===== src/rtl/simple_acc_pkg.sv =====
// Shared types and constants for the simple accelerator datapath blocks.
package simple_acc_pkg;

    localparam int SpatParDef   = 4;
    localparam int DataWidthDef = 64;
    localparam int DepthDef     = 4;
    localparam int BeatCntWidth = 32;

    typedef logic [DataWidthDef-1:0] lane_elem_t;

    // Extracts lane idx from a packed multi-lane bus (lane i at [i*DataWidth +: DataWidth]).
    function automatic lane_elem_t lane_slice(
        input logic [SpatParDef*DataWidthDef-1:0] bus,
        input int                                 idx
    );
        return bus[idx*DataWidthDef +: DataWidthDef];
    endfunction

endpackage


===== src/rtl/simple_lane_fifo.sv =====
// Single-clock per-lane FIFO; head is read straight from the storage register at rd_ptr,
// so a newly pushed element becomes visible one cycle after the push (no fall-through).
module simple_lane_fifo #(
    parameter int DataWidth = 64,
    parameter int Depth     = 4
) (
    input  logic                 clk_i,
    input  logic                 rst_i,
    input  logic                 clear_i,
    input  logic                 push_i,
    input  logic [DataWidth-1:0] data_i,
    input  logic                 pop_i,
    output logic [DataWidth-1:0] head_o,
    output logic                 full_o,
    output logic                 empty_o
);

    localparam int PtrWidth = $clog2(Depth);
    localparam int CntWidth = $clog2(Depth + 1);

    logic [DataWidth-1:0] mem [Depth];
    logic [PtrWidth-1:0]  rd_ptr;
    logic [PtrWidth-1:0]  wr_ptr;
    logic [CntWidth-1:0]  count;
    logic                 push_ok;
    logic                 pop_ok;

    // A full lane refuses a push even when it pops in the same cycle.
    always_comb begin
        full_o  = (count == CntWidth'(Depth));
        empty_o = (count == '0);
        push_ok = push_i && !full_o;
        pop_ok  = pop_i && !empty_o;
        head_o  = mem[rd_ptr];
    end

    // Storage array; contents need no reset because count gates visibility.
    always_ff @(posedge clk_i) begin
        if (push_ok && !rst_i && !clear_i) begin
            mem[wr_ptr] <= data_i;
        end
    end

    // Pointer and occupancy bookkeeping; pointers wrap modulo Depth.
    always_ff @(posedge clk_i) begin
        if (rst_i || clear_i) begin
            rd_ptr <= '0;
            wr_ptr <= '0;
            count  <= '0;
        end else begin
            if (push_ok) begin
                wr_ptr <= wr_ptr + PtrWidth'(1);
            end
            if (pop_ok) begin
                rd_ptr <= rd_ptr + PtrWidth'(1);
            end
            case ({push_ok, pop_ok})
                2'b10:   count <= count + CntWidth'(1);
                2'b01:   count <= count - CntWidth'(1);
                default: count <= count;
            endcase
        end
    end

endmodule


===== src/rtl/simple_lane_gather.sv =====
// Re-joins SpatPar independent lane result streams into one wide stream; a wide word
// leaves only when every lane FIFO holds data, and all lanes pop together.
module simple_lane_gather
    import simple_acc_pkg::*;
#(
    parameter int SpatPar   = SpatParDef,
    parameter int DataWidth = DataWidthDef,
    parameter int Depth     = DepthDef
) (
    input  logic                         clk_i,
    input  logic                         rst_i,
    input  logic                         clear_i,
    input  logic [SpatPar*DataWidth-1:0] lane_data_i,
    input  logic [SpatPar-1:0]           lane_valid_i,
    output logic [SpatPar-1:0]           lane_ready_o,
    output logic [SpatPar*DataWidth-1:0] data_o,
    output logic                         valid_o,
    input  logic                         ready_i,
    output logic [BeatCntWidth-1:0]      beat_cnt_o
);

    logic [SpatPar-1:0]   lane_full;
    logic [SpatPar-1:0]   lane_empty;
    logic [DataWidth-1:0] lane_head [SpatPar];
    logic                 word_pop;

    // A clear cycle discards any pop so the flush wins over the handshake.
    assign valid_o      = &(~lane_empty);
    assign word_pop     = valid_o && ready_i && !clear_i;
    assign lane_ready_o = ~lane_full;

    for (genvar gi = 0; gi < SpatPar; gi++) begin : g_lane
        simple_lane_fifo #(
            .DataWidth (DataWidth),
            .Depth     (Depth)
        ) u_fifo (
            .clk_i   (clk_i),
            .rst_i   (rst_i),
            .clear_i (clear_i),
            .push_i  (lane_valid_i[gi]),
            .data_i  (lane_data_i[gi*DataWidth +: DataWidth]),
            .pop_i   (word_pop),
            .head_o  (lane_head[gi]),
            .full_o  (lane_full[gi]),
            .empty_o (lane_empty[gi])
        );
    end

    // Joined word is the lane heads side by side, forced to zero while not valid.
    always_comb begin
        data_o = '0;
        if (valid_o) begin
            for (int i = 0; i < SpatPar; i++) begin
                data_o[i*DataWidth +: DataWidth] = lane_head[i];
            end
        end
    end

    // Counts joined words taken downstream; wraps naturally at 2^32.
    always_ff @(posedge clk_i) begin
        if (rst_i || clear_i) begin
            beat_cnt_o <= '0;
        end else if (word_pop) begin
            beat_cnt_o <= beat_cnt_o + BeatCntWidth'(1);
        end
    end

endmodule


===== config.mk =====
export PLATFORM = asap7
export DESIGN_NAME = simple_lane_gather
export DESIGN_NICKNAME = d
export VERILOG_FILES = /design/src/rtl/simple_acc_pkg.sv /design/src/rtl/simple_lane_fifo.sv /design/src/rtl/simple_lane_gather.sv
export SDC_FILE = /design/constraint.sdc
export NUM_CORES = 1
export LEC_CHECK = 0
export ABC_AREA = 0
export BUFFER_PORTS_ARGS = -buffer_cell BUFx2_ASAP7_75t_R
export CORE_ASPECT_RATIO = 0.5
export CORE_MARGIN = 1
export CORE_UTILIZATION = 30
export CORNER = WC
export DETAILED_ROUTE_END_ITERATION = 16
export HOLD_SLACK_MARGIN = 2.0
export SETUP_SLACK_MARGIN = 2.0
export SYNTH_ARGS = -nofsm -noshare
export SYNTH_HDL_FRONTEND = slang
export SYNTH_HIERARCHICAL = 1
export SYNTH_MINIMUM_KEEP_SIZE = 0
export SYNTH_SLANG_ARGS = --single-unit

===== constraint.sdc =====
# times in ps, capacitances in fF
create_clock -name clk_i -period 1580 [get_ports clk_i]
set_input_delay 237 -clock clk_i [delete_from_list [all_inputs] [get_ports clk_i]]
set_output_delay 237 -clock clk_i [all_outputs]
set_load 1 [all_outputs]

==> metrics.md, run 1 <==
| Metric | Value |
|---|---|
| Largest net degree at the start of global routing | 84 |
| Max-Slew Margin vs Limit | 0.0790 |
| Placed cell count | ~6.7k |
| Comb power frac | 0.165 |
| FFs w/ async S/R, synth | 0 |
| Synth area leaders | DFFHQNx1 (41%), AO21x1 (12%), AOI21x1 (6.8%) |
| Wire per inst | 2.76 um |
| Area Growth Syn to Fin | 4.82% |
| IO Port Bufs | around 560 |
| Antenna diodes | 0 |
| Total gr overflow | 0 |
| CTS tree | done |
| Die ar. | approximately 2800 um^2 |
| DRC viols | 0 |
| Max Cap Viol | 0 |
| Pint | 0.00133 W |
| M3 WL | 9.55 mm |
| Final hold viol count | 0 |
| Global-route usage over all layers | 0.0770 |
| Hold Crit Class | reg2reg |
| CTS clk-pin slew, worst paths | 24 ps |
| Final setup viols | 0 |
| DIE HEIGHT | 38.0 um |
| Critical path required time | around 1300 ps |
| Initial core utilization | 0.303 |
| H-tree depth | 2 |
| Post-CTS Resized | 0 |
| Num CTS Buffers | just under 60 |
| Peak VDD IR | 1170 uV |
| Slew Viols, Final | 0 |
| Io pins | 557 |
| Clk Tree Root Cell | BUFx16f |
| Rows | about 130 |
| DP HPWL | 11.7 mm |
| Nets | 6605 |
| Top_reg_cell synth | DFFHQNx1 |
| Post-layout minimum cycle time | about 1000 ps |
| Outcome | finished, final reports clean |
| Clock latency on the worst-skew pair | 134 ps |
| Gpl congestion | 0.554 |
| Multi-input gate area | 372 um^2 |
| TritonRoute pass-1 iters | 4 |
| Setup TNS | 0 ps |
| DP Worst Slack | 692 ps |
| Fmax achieved | approximately 960 MHz |
| Total area of sequential cells | 319 um^2 |
| Via-per-instance ratio | 7.68 |
| Yosys top cell by area | DFFHQNx1 |
| Final core utilization | 0.318 |
| Worst Tran Pin Value | approximately 290 ps |
| Area share of the largest cell type after synthesis | 0.410 |
| CP endpoint kind | output pin |
| Core area | 2560 um^2 |
| # fillers | 11.8k |
| Mapped Nets | 6436 |
| Avg Cell Area, Syn | 0.126 um^2 |
| PwrDens | 2150 nW/um^2 |
| Iteration-0 DRC Markers | around 890 |
| Clk buf depth | 3 |
| Seq cells post-synth | 1092 |
| Clock share of power | 0.339 |
| Synth Warn # | 36 |
| RSZ-0062 raised after global routing | false |
| Distinct cells, synth | 41 |
| Final WL | about 19 mm |
| Worst EP arrival | 807 ps |
| ANT nets after route | 0 |
| Clock net sink count | 1092 |
| Sw frac | 0.236 |
| Share of layout cells above drive strength 1 | 0.288 |
| Setup bufs post-CTS | 0 |
| Most frequent cell after synthesis | DFFHQNx1 |
| Flop pwr share | 0.497 |
| Type of the worst setup path | reg2out |
| Vias post-DR | 52.1k |
| Cells after synthesis | 6172 |
| Leakage power | around 11000 nW |
| Clock Skew | roughly 18 ps |
| Sequential cell area fraction in the yosys report | 0.410 |
| Final period util | 0.661 |
| Fin cells | 6787 |
| First-pass GRT wire length | 27.3 mm |
| Number of global-route vias before repair | ~47k |
| Wire length on M4 | 755 um |
| Post-CTS Hold Buffers | 0 |
| Finished Cell Area | 814 um^2 |
| Crit-path max FO | 79 |
| Area post-placement | 780 um^2 |
| Die width | 74.0 um |
| Startpoint Class | flop |
| Top cells by count, synth | DFFHQNx1 (1092), AO21x1 (1087), INVx1 (702) |
| Mapped Area | 777 um^2 |
| Sw power | 0.000413 W |
| Post-route setup slack | 536 ps |
| Wl on M2 | 6.62 mm |
placed cells by master, fill, tap and decap left out, types with 3 or more instances in the layout:
master and count:
BUFx5 23, INVx5 3, NAND2x1 264, OR2x2 7, NOR3x1 3, AND3x1 213, BUFx3 12, OR4x1 23
BUFx4f 9, OR3x1 162, OAI21x1 12, AO21x1 1087, OA211x2 265, AOI21x1 452, OA21x2 149, NOR2x1 527
INVx1 697, AO21x2 328, BUFx6f 10, NAND2x2 7, BUFx2 580, DFFHQNx1 1084, XOR2x2 6, XNOR2x1 10
BUFx10 15, XNOR2x2 18, AND2x2 290, DFFHQNx3 8, BUFx16f 5, OR5x1 7, NOR2x2 3, INVx3 9
BUFx24 59, INVx6 3, AND2x4 16
cell families (layout without fill, tap and decap cells):
group / Yosys count / count (layout) / share of synthesized area
AO/OA/AOI/OAI: 2301 / 2301 / 0.296
AND/OR/NAND/NOR: 1531 / 1531 / 0.176
buffers and inverters: 1214 / 1431 / 0.111
flip-flops: 1092 / 1092 / 0.410
XOR/XNOR: 34 / 34 / 0.00721
worst paths after layout:
kind / slack (ps) / end / start / cells past startpoint
max: 536 / data_o[83] / flop / 7
min: 97 / g_lane[0].u_fifo/mem[0][54] / g_lane[0].u_fifo/mem[0][54] / 2
max reg2reg: 848 / g_lane[1].u_fifo/rd_ptr[1] / g_lane[3].u_fifo/count[1] / 8
min reg2reg: 97 / g_lane[0].u_fifo/mem[0][54] / g_lane[0].u_fifo/mem[0][54] / 2
metrics by stage:
step,hold WS (ps),power (W)
floorplan,94.8,0.00115
global placement,96.5,0.00118
detailed placement,96.5,0.00118
CTS,97.5,0.00176
global route,98.2,0.00180
finish,97.3,0.00175
power groups by stage:
| stage | clock network, W | logic [W] | registers (W) |
|---|---|---|---|
| final | 0.000594 | 0.000289 | 0.000871 |
| after global routing | 0.000618 | 0.000305 | 0.000877 |
| after CTS | 0.000598 | 0.000289 | 0.000872 |
| after detailed placement | 0 | 0.000288 | 0.000892 |
| after global placement | 0 | 0.000286 | 0.000892 |
| after floorplan | 0 | 0.000261 | 0.000887 |
worst max-delay path: stages, from the launching register on:
cell	delay, ps
DFFHQNx3	183
BUFx5	126
BUFx6f	111
NAND2x1	27
OA211x2	61
AO21x1	36
AND2x2	34
BUFx2	33
layout make-up:
cell class,count,area share
multi-input cells,3866,0.457
flip-flops and latches,1092,0.391
repair buffers,618,0.0577
clock buffers,95,0.0393
inverters,704,0.0381
well taps,398,0.0142
clock inverters,14,0.00235
flip-flops by register name (all words and copies together) (netlist names), named ones only:
signal,cells
beat_cnt_o,32
g_lane.u_fifo/rd_ptr,8
g_lane.u_fifo/wr_ptr,8
g_lane.u_fifo/mem,1024
g_lane.u_fifo/count,12
metal layers:
metal,vias up,global-route usage
M1,20700,-
M2,28700,0.152
M3,1947,0.170
M4,732,0.00923
M5,6,0.0436
M6,2,0
M7,-,0
No activity file was read; power rests on OpenSTA's default activity.
==> run 2: changes to the inputs <==
- clock period: 1580 -> 1080 ps (I/O delays scaled with it)
==> run 2 against run 1 <==
Against the previous run:
- global-route usage rose by 0.11 points
- final cell count rose by 0.10%
- largest cell class unchanged
- clock-buffer cell count rose by 2
- critical path type unchanged
- sequential cell count did not move
==> metrics.md, run 2 (same netlist as run 1, synthesis figures left out) <==
| Metric | Value |
|---|---|
| Clk Tree Root Cell | BUFx16f |
| RSZ-0062 raised after global routing | false |
| Largest net degree at the start of global routing | 91 (+8.3%) |
| Placed cell count | 6684 (+0.090%) |
| Max reg flops | 1024 (unchanged) |
| Initial core utilization | 0.303 (unchanged) |
| M3 WL | 9.63 mm (+0.79%) |
| H-tree depth | 2 (unchanged) |
| Final setup viols | 0 (unchanged) |
| Post-CTS Resized | 0 (unchanged) |
| Max Cap Viol | 0 (unchanged) |
| Area Growth Syn to Fin | 4.77% (about the same) |
| Top Registers | g_lane.u_fifo/mem (1024), beat_cnt_o (32), g_lane.u_fifo/count (12) |
| Clock Skew | 15.1 ps (-2.74 ps) |
| Slew Viols, Final | 0 (unchanged) |
| Setup TNS | 0 ps (unchanged) |
| Number of global-route vias before repair | 46.8k (-1.3%) |
| Antenna diodes | 0 (unchanged) |
| Io pins | 557 (unchanged) |
| Nets | 6611 (+0.091%) |
| Critical path required time | 918 ps (-425 ps) |
| Leakage power | 10500 nW (about the same) |
| Via-per-instance ratio | 7.67 (-0.12%) |
| Area post-placement | 781 um^2 (about the same) |
| Worst Tran Pin Value | 305 ps (+9.87 ps) |
| Setup bufs post-CTS | 0 (unchanged) |
| Share of layout cells above drive strength 1 | 0.288 (+0.000780) |
| Peak VDD IR | 2000 uV (+72%) |
| First-pass GRT wire length | 27.6 mm (+1.0%) |
| Max-Slew Margin vs Limit | 0.0482 (-0.0308) |
| Num CTS Buffers | 59 (unchanged) |
| IO Port Bufs | 556 (unchanged) |
| Global-route usage over all layers | 0.0781 (+0.00107) |
| HP Start | lane_data_i[143] |
| Fmax achieved | 1080 MHz |
| CP endpoint kind | output pin |
| Worst EP arrival | 764 ps (-44 ps) |
| Core area | 2560 um^2 (unchanged) |
| Outcome | finished, final reports clean |
| Largest Register | g_lane.u_fifo/mem |
| TritonRoute pass-1 iters | 4 (unchanged) |
| Vias post-DR | 52.1k (-0.013%) |
| Clock latency on the worst-skew pair | 132 ps (-3 ps) |
| Total gr overflow | 0 (unchanged) |
| Startpoint Class | flop |
| Final hold viol count | 0 (unchanged) |
| Iteration-0 DRC Markers | 1128 (+26%) |
| Wire length on M4 | 764 um (+1.2%) |
| PwrDens | 3150 nW/um^2 (+46%) |
| DRC viols | 0 (unchanged) |
| Hold Crit Class | in2reg |
| CTS tree | done |
| Final WL | 19.0 mm (+1.2%) |
| Most frequent cells in the layout | AO21x1 (1087), DFFHQNx1 (1084), INVx1 (697) |
| DIE HEIGHT | 38.0 um (unchanged) |
| Clk buf depth | 3 (unchanged) |
| Wire per inst | 2.79 um (+1.1%) |
| Type of the worst setup path | reg2out |
| Die width | 74.0 um (unchanged) |
| Crit-path max FO | 59 (-25%) |
| Post-layout minimum cycle time | 926 ps |
| Rows | 132 (unchanged) |
| Wl on M2 | 6.59 mm (-0.50%) |
| FF-to-FF Start | g_lane[0].u_fifo/count[2] |
| Most common cell after layout, fill and taps aside | AO21x1 |
| Fin cells | 6794 (+0.10%) |
| Clock net sink count | 1092 (unchanged) |
| Die ar. | 2810 um^2 (unchanged) |
| DP HPWL | 12.3 mm (+4.7%) |
| Worst Setup SP | g_lane[1].u_fifo/count[2] |
| Gpl congestion | 0.565 (+1.9%) |
| Post-CTS Hold Buffers | 0 (unchanged) |
| ANT nets after route | 0 (unchanged) |
| CTS clk-pin slew, worst paths | 24 ps (about the same) |
| Finished Cell Area | 814 um^2 (about the same) |
| Final period util | 0.857 |
run 2: cell type report:
type	instances	area (um^2)
inverter	704	31.1
sequential	1092	319
multi-input combinational	3866	372
tap	398	11.6
timing repair buffer	624	47.5
clock buffer	97	31.9
fill	11700	1750
clock inverter	13	1.15
run 2: final timing paths:
| path | to | slack, ps | cells past startpoint |
|---|---|---|---|
| max | data_o[225] | 154 | 6 |
| min | g_lane[2].u_fifo/mem[3][15] | 66 | 2 |
| max reg2reg | g_lane[1].u_fifo/rd_ptr[1] | 353 | 8 |
| min reg2reg | g_lane[0].u_fifo/mem[0][19] | 97 | 2 |
run 2: layer usage:
| metal | part of all wire | GRT usage |
|---|---|---|
| M7 | 0.00032 | 0 |
| M6 | 0 | 0 |
| M5 | 0.10 | 0.0482 |
| M4 | 0.040 | 0.00967 |
| M3 | 0.51 | 0.170 |
| M2 | 0.35 | 0.153 |
run 2: critical path: stages, from the launching register on:
cell and delay, ps:
DFFHQNx1 123, AND3x1 56, OR4x1 86, INVx4 72, BUFx2 159, AND2x2 70, BUFx2 31
run 2: through the flow:
step / utilization / hold WS, ps / total power (W) / setup slack, ps
floorplan: - / 94.8 / 0.00168 / 425
global placement: 0.305 / 96.6 / 0.00174 / 315
detailed placement: 0.305 / 96.6 / 0.00174 / 302
global route: 0.318 / 54.2 / 0.00263 / 123
CTS: 0.318 / 52.0 / 0.00257 / 147
finish: 0.318 / 65.8 / 0.00256 / 154
run 2: power by group:
group          total (W)  switching, W  internal [W]
Combinational   0.000435      0.000182      0.000247
Clock           0.000856      0.000338      0.000517
Sequential       0.00127     0.0000953       0.00117
Total            0.00256      0.000615       0.00194
==> run 3: changes to the inputs <==
- REMOVE_ABC_BUFFERS: default -> 1
==> run 3 against run 2 <==
Against the previous run:
- final cell count increased by 0.10%
- wire length decreased by 1.3%
- register-to-register slack got worse by 12 ps
- core utilization increased by 0.053 points
- worst setup slack improved by 12 ps
- sequential share of layout area decreased by 0.065 points
- sequential cell count unchanged
- fmax increased by 1.4%
- global-route usage decreased by 0.14 points
- largest cell class unchanged
- largest power group unchanged
==> metrics.md, run 3 (same netlist as run 1, synthesis figures left out) <==
| Metric | Value |
|---|---|
| Clock Skew | 13.1 ps (-1.92 ps) |
| Clock share of power | 0.337 (+0.003) |
| R2R depth | 8 (unchanged) |
| Gpl congestion | 0.562 (-0.37%) |
| Startpoint Class | flop |
| Largest net degree at the start of global routing | 85 (-6.6%) |
| Total gr overflow | 0 (unchanged) |
| Initial core utilization | 0.303 (unchanged) |
| Max stage delay on crit path | 137 ps (-22 ps) |
| Crit-path max FO | 73 (+24%) |
| Most frequent cells in the layout | AO21x1 (1087), DFFHQNx1 (1084), INVx1 (697) |
| Share of layout cells above drive strength 1 | 0.289 (+0.000778) |
| DP HPWL | 12.1 mm (-1.7%) |
| Nets | 6620 (+0.14%) |
| CTS clk-pin slew, worst paths | 27 ps (+3 ps) |
| Sw frac | 0.238 (-0.00174) |
| Antenna diodes | 0 (unchanged) |
| IO Port Bufs | 556 (unchanged) |
| Final period util | 0.846 (-0.0115) |
| Critical path required time | 918 ps (about the same) |
| Pint | 0.00195 W (+0.39%) |
| Smallest hold slack | 66.5 ps (+0.678 ps) |
| CTS tree | done |
| Via-per-instance ratio | 7.70 (+0.40%) |
| Number of global-route vias before repair | 47.2k (+0.90%) |
| RSZ-0062 raised after global routing | false |
| Setup bufs post-CTS | 0 (unchanged) |
| Fmax achieved | 1090 MHz (+1.4%) |
| Delay-heaviest family, CP | buffers and inverters |
| Global-route usage over all layers | 0.0767 (-0.00137) |
| Area post-placement | 782 um^2 (+0.10%) |
| Io pins | 557 (unchanged) |
| Core area | 2560 um^2 (unchanged) |
| Final hold viol count | 0 (unchanged) |
| Finished Cell Area | 815 um^2 (+0.17%) |
| Comb power frac | 0.168 (-0.002) |
| Hold Crit Class | in2reg |
| Final WL | 18.7 mm (-1.3%) |
| Top Registers | g_lane.u_fifo/mem (1024), beat_cnt_o (32), g_lane.u_fifo/count (12) |
| WHS Path Cells | 2 (unchanged) |
| Clock net sink count | 1092 (unchanged) |
| Crit-path slowest cell | BUFx3 |
| Outcome | finished, final reports clean |
| FF-to-FF Start | g_lane[0].u_fifo/count[2] |
| Clock latency on the worst-skew pair | 130 ps (about the same) |
| Post-layout minimum cycle time | 913 ps (-12.4 ps) |
| Most common cell after layout, fill and taps aside | AO21x1 |
| Rows | 132 (unchanged) |
| CP endpoint kind | output pin |
| R2r setup slk | 340 ps (-12 ps) |
| Max Cap Viol | 0 (unchanged) |
| Post-CTS Hold Buffers | 0 (unchanged) |
| ANT nets after route | 0 (unchanged) |
| First-pass GRT wire length | 27.2 mm (-1.3%) |
| PwrDens | 3150 nW/um^2 (about the same) |
| Reg2Reg Capture Point | g_lane[1].u_fifo/rd_ptr[1] |
| Worst Tran Pin Value | 268 ps (-36.2 ps) |
| Clk Tree Root Cell | BUFx16f |
| Wire per inst | 2.75 um (-1.4%) |
| Area Growth Syn to Fin | 4.94% |
| Largest Register | g_lane.u_fifo/mem |
| Final setup viols | 0 (unchanged) |
| Flop pwr share | 0.496 (about the same) |
| H-tree depth | 2 (unchanged) |
| Max reg flops | 1024 (unchanged) |
| Hold EP | g_lane[3].u_fifo/mem[1][40] |
| Max-Slew Margin vs Limit | 0.161 (+0.113) |
| Slew Viols, Final | 0 (unchanged) |
| Type of the worst setup path | reg2out |
| Sw power | 0.000612 W (-0.57%) |
| Clk buf depth | 3 (unchanged) |
| Vias post-DR | 52.4k (+0.50%) |
| Peak VDD IR | 1980 uV (-1.2%) |
| Die width | 74.0 um (unchanged) |
| DRC viols | 0 (unchanged) |
| Iteration-0 DRC Markers | 920 (-18%) |
| DIE HEIGHT | 38.0 um (unchanged) |
| Post-CTS Resized | 0 (unchanged) |
| TritonRoute pass-1 iters | 4 (unchanged) |
| Critical path buffers and inverters | 3 (unchanged) |
| HP Start | lane_data_i[232] |
| Leakage power | 10600 nW (+0.35%) |
| # fillers | 11.7k (+0.45%) |
| Worst-path cell chain | AND3x1, OR4x1, INVx4, BUFx3, AND2x2, BUFx2 |
| Num CTS Buffers | 59 (unchanged) |
| Die ar. | 2810 um^2 (unchanged) |
| Worst EP arrival | 751 ps (-12 ps) |
-- run 3: per-layer routing --
layer	vias up	track usage	wire, um
M3	1915	0.168	9520
M1	20700	-	-
M4	789	0.00815	720
M5	4	0.0474	1940
M7	-	0	0
M2	28900	0.150	6520
M6	0	0	0
-- run 3: stage by stage --
step                instances   util  power, W  setup TNS (ps)  setup slack (ps)
detailed placement       6693  0.305   0.00174               0               259
global placement         6693  0.305   0.00173               0               261
global route             6801  0.318   0.00264               0               117
finish                   6801  0.318   0.00257               0               167
CTS                      6801  0.318   0.00258               0               144
floorplan                5662      -   0.00166         -240282              -756
-- run 3: how the worst max path moves through the flow --
stage                                  endpoint  slack (ps)  cells after the start                 startpoint
global placement    g_lane[3].u_fifo/mem[0][59]         261                      7                    clear_i
detailed placement  g_lane[3].u_fifo/mem[0][28]         259                      7                    clear_i
finish                              data_o[149]         167                      6  g_lane[0].u_fifo/count[2]
floorplan                           data_o[100]        -756                      3                       flop
CTS                                 data_o[149]         144                      6  g_lane[0].u_fifo/count[2]
global route                        data_o[133]         117                      6  g_lane[0].u_fifo/count[2]
-- run 3: layout make-up --
| class | instances | area, um^2 | share of cell area |
|---|---|---|---|
| clock buffer | 92 | 32.0 | 0.0392 |
| clock inverter | 16 | 1.55 | 0.00190 |
| inverter | 704 | 31.1 | 0.0381 |
| multi-input combinational | 3866 | 372 | 0.456 |
| sequential | 1092 | 319 | 0.391 |
| tap | 398 | 11.6 | 0.0142 |
| timing repair buffer | 633 | 48.3 | 0.0593 |
-- run 3: power by group through the flow --
stage / logic [W] / registers [W] / clock network (W)
floorplan: 0.000363 / 0.00130 / 0
global placement: 0.000429 / 0.00130 / 0
detailed placement: 0.000431 / 0.00130 / 0
CTS: 0.000433 / 0.00127 / 0.000870
global route: 0.000456 / 0.00128 / 0.000899
finish: 0.000431 / 0.00127 / 0.000865
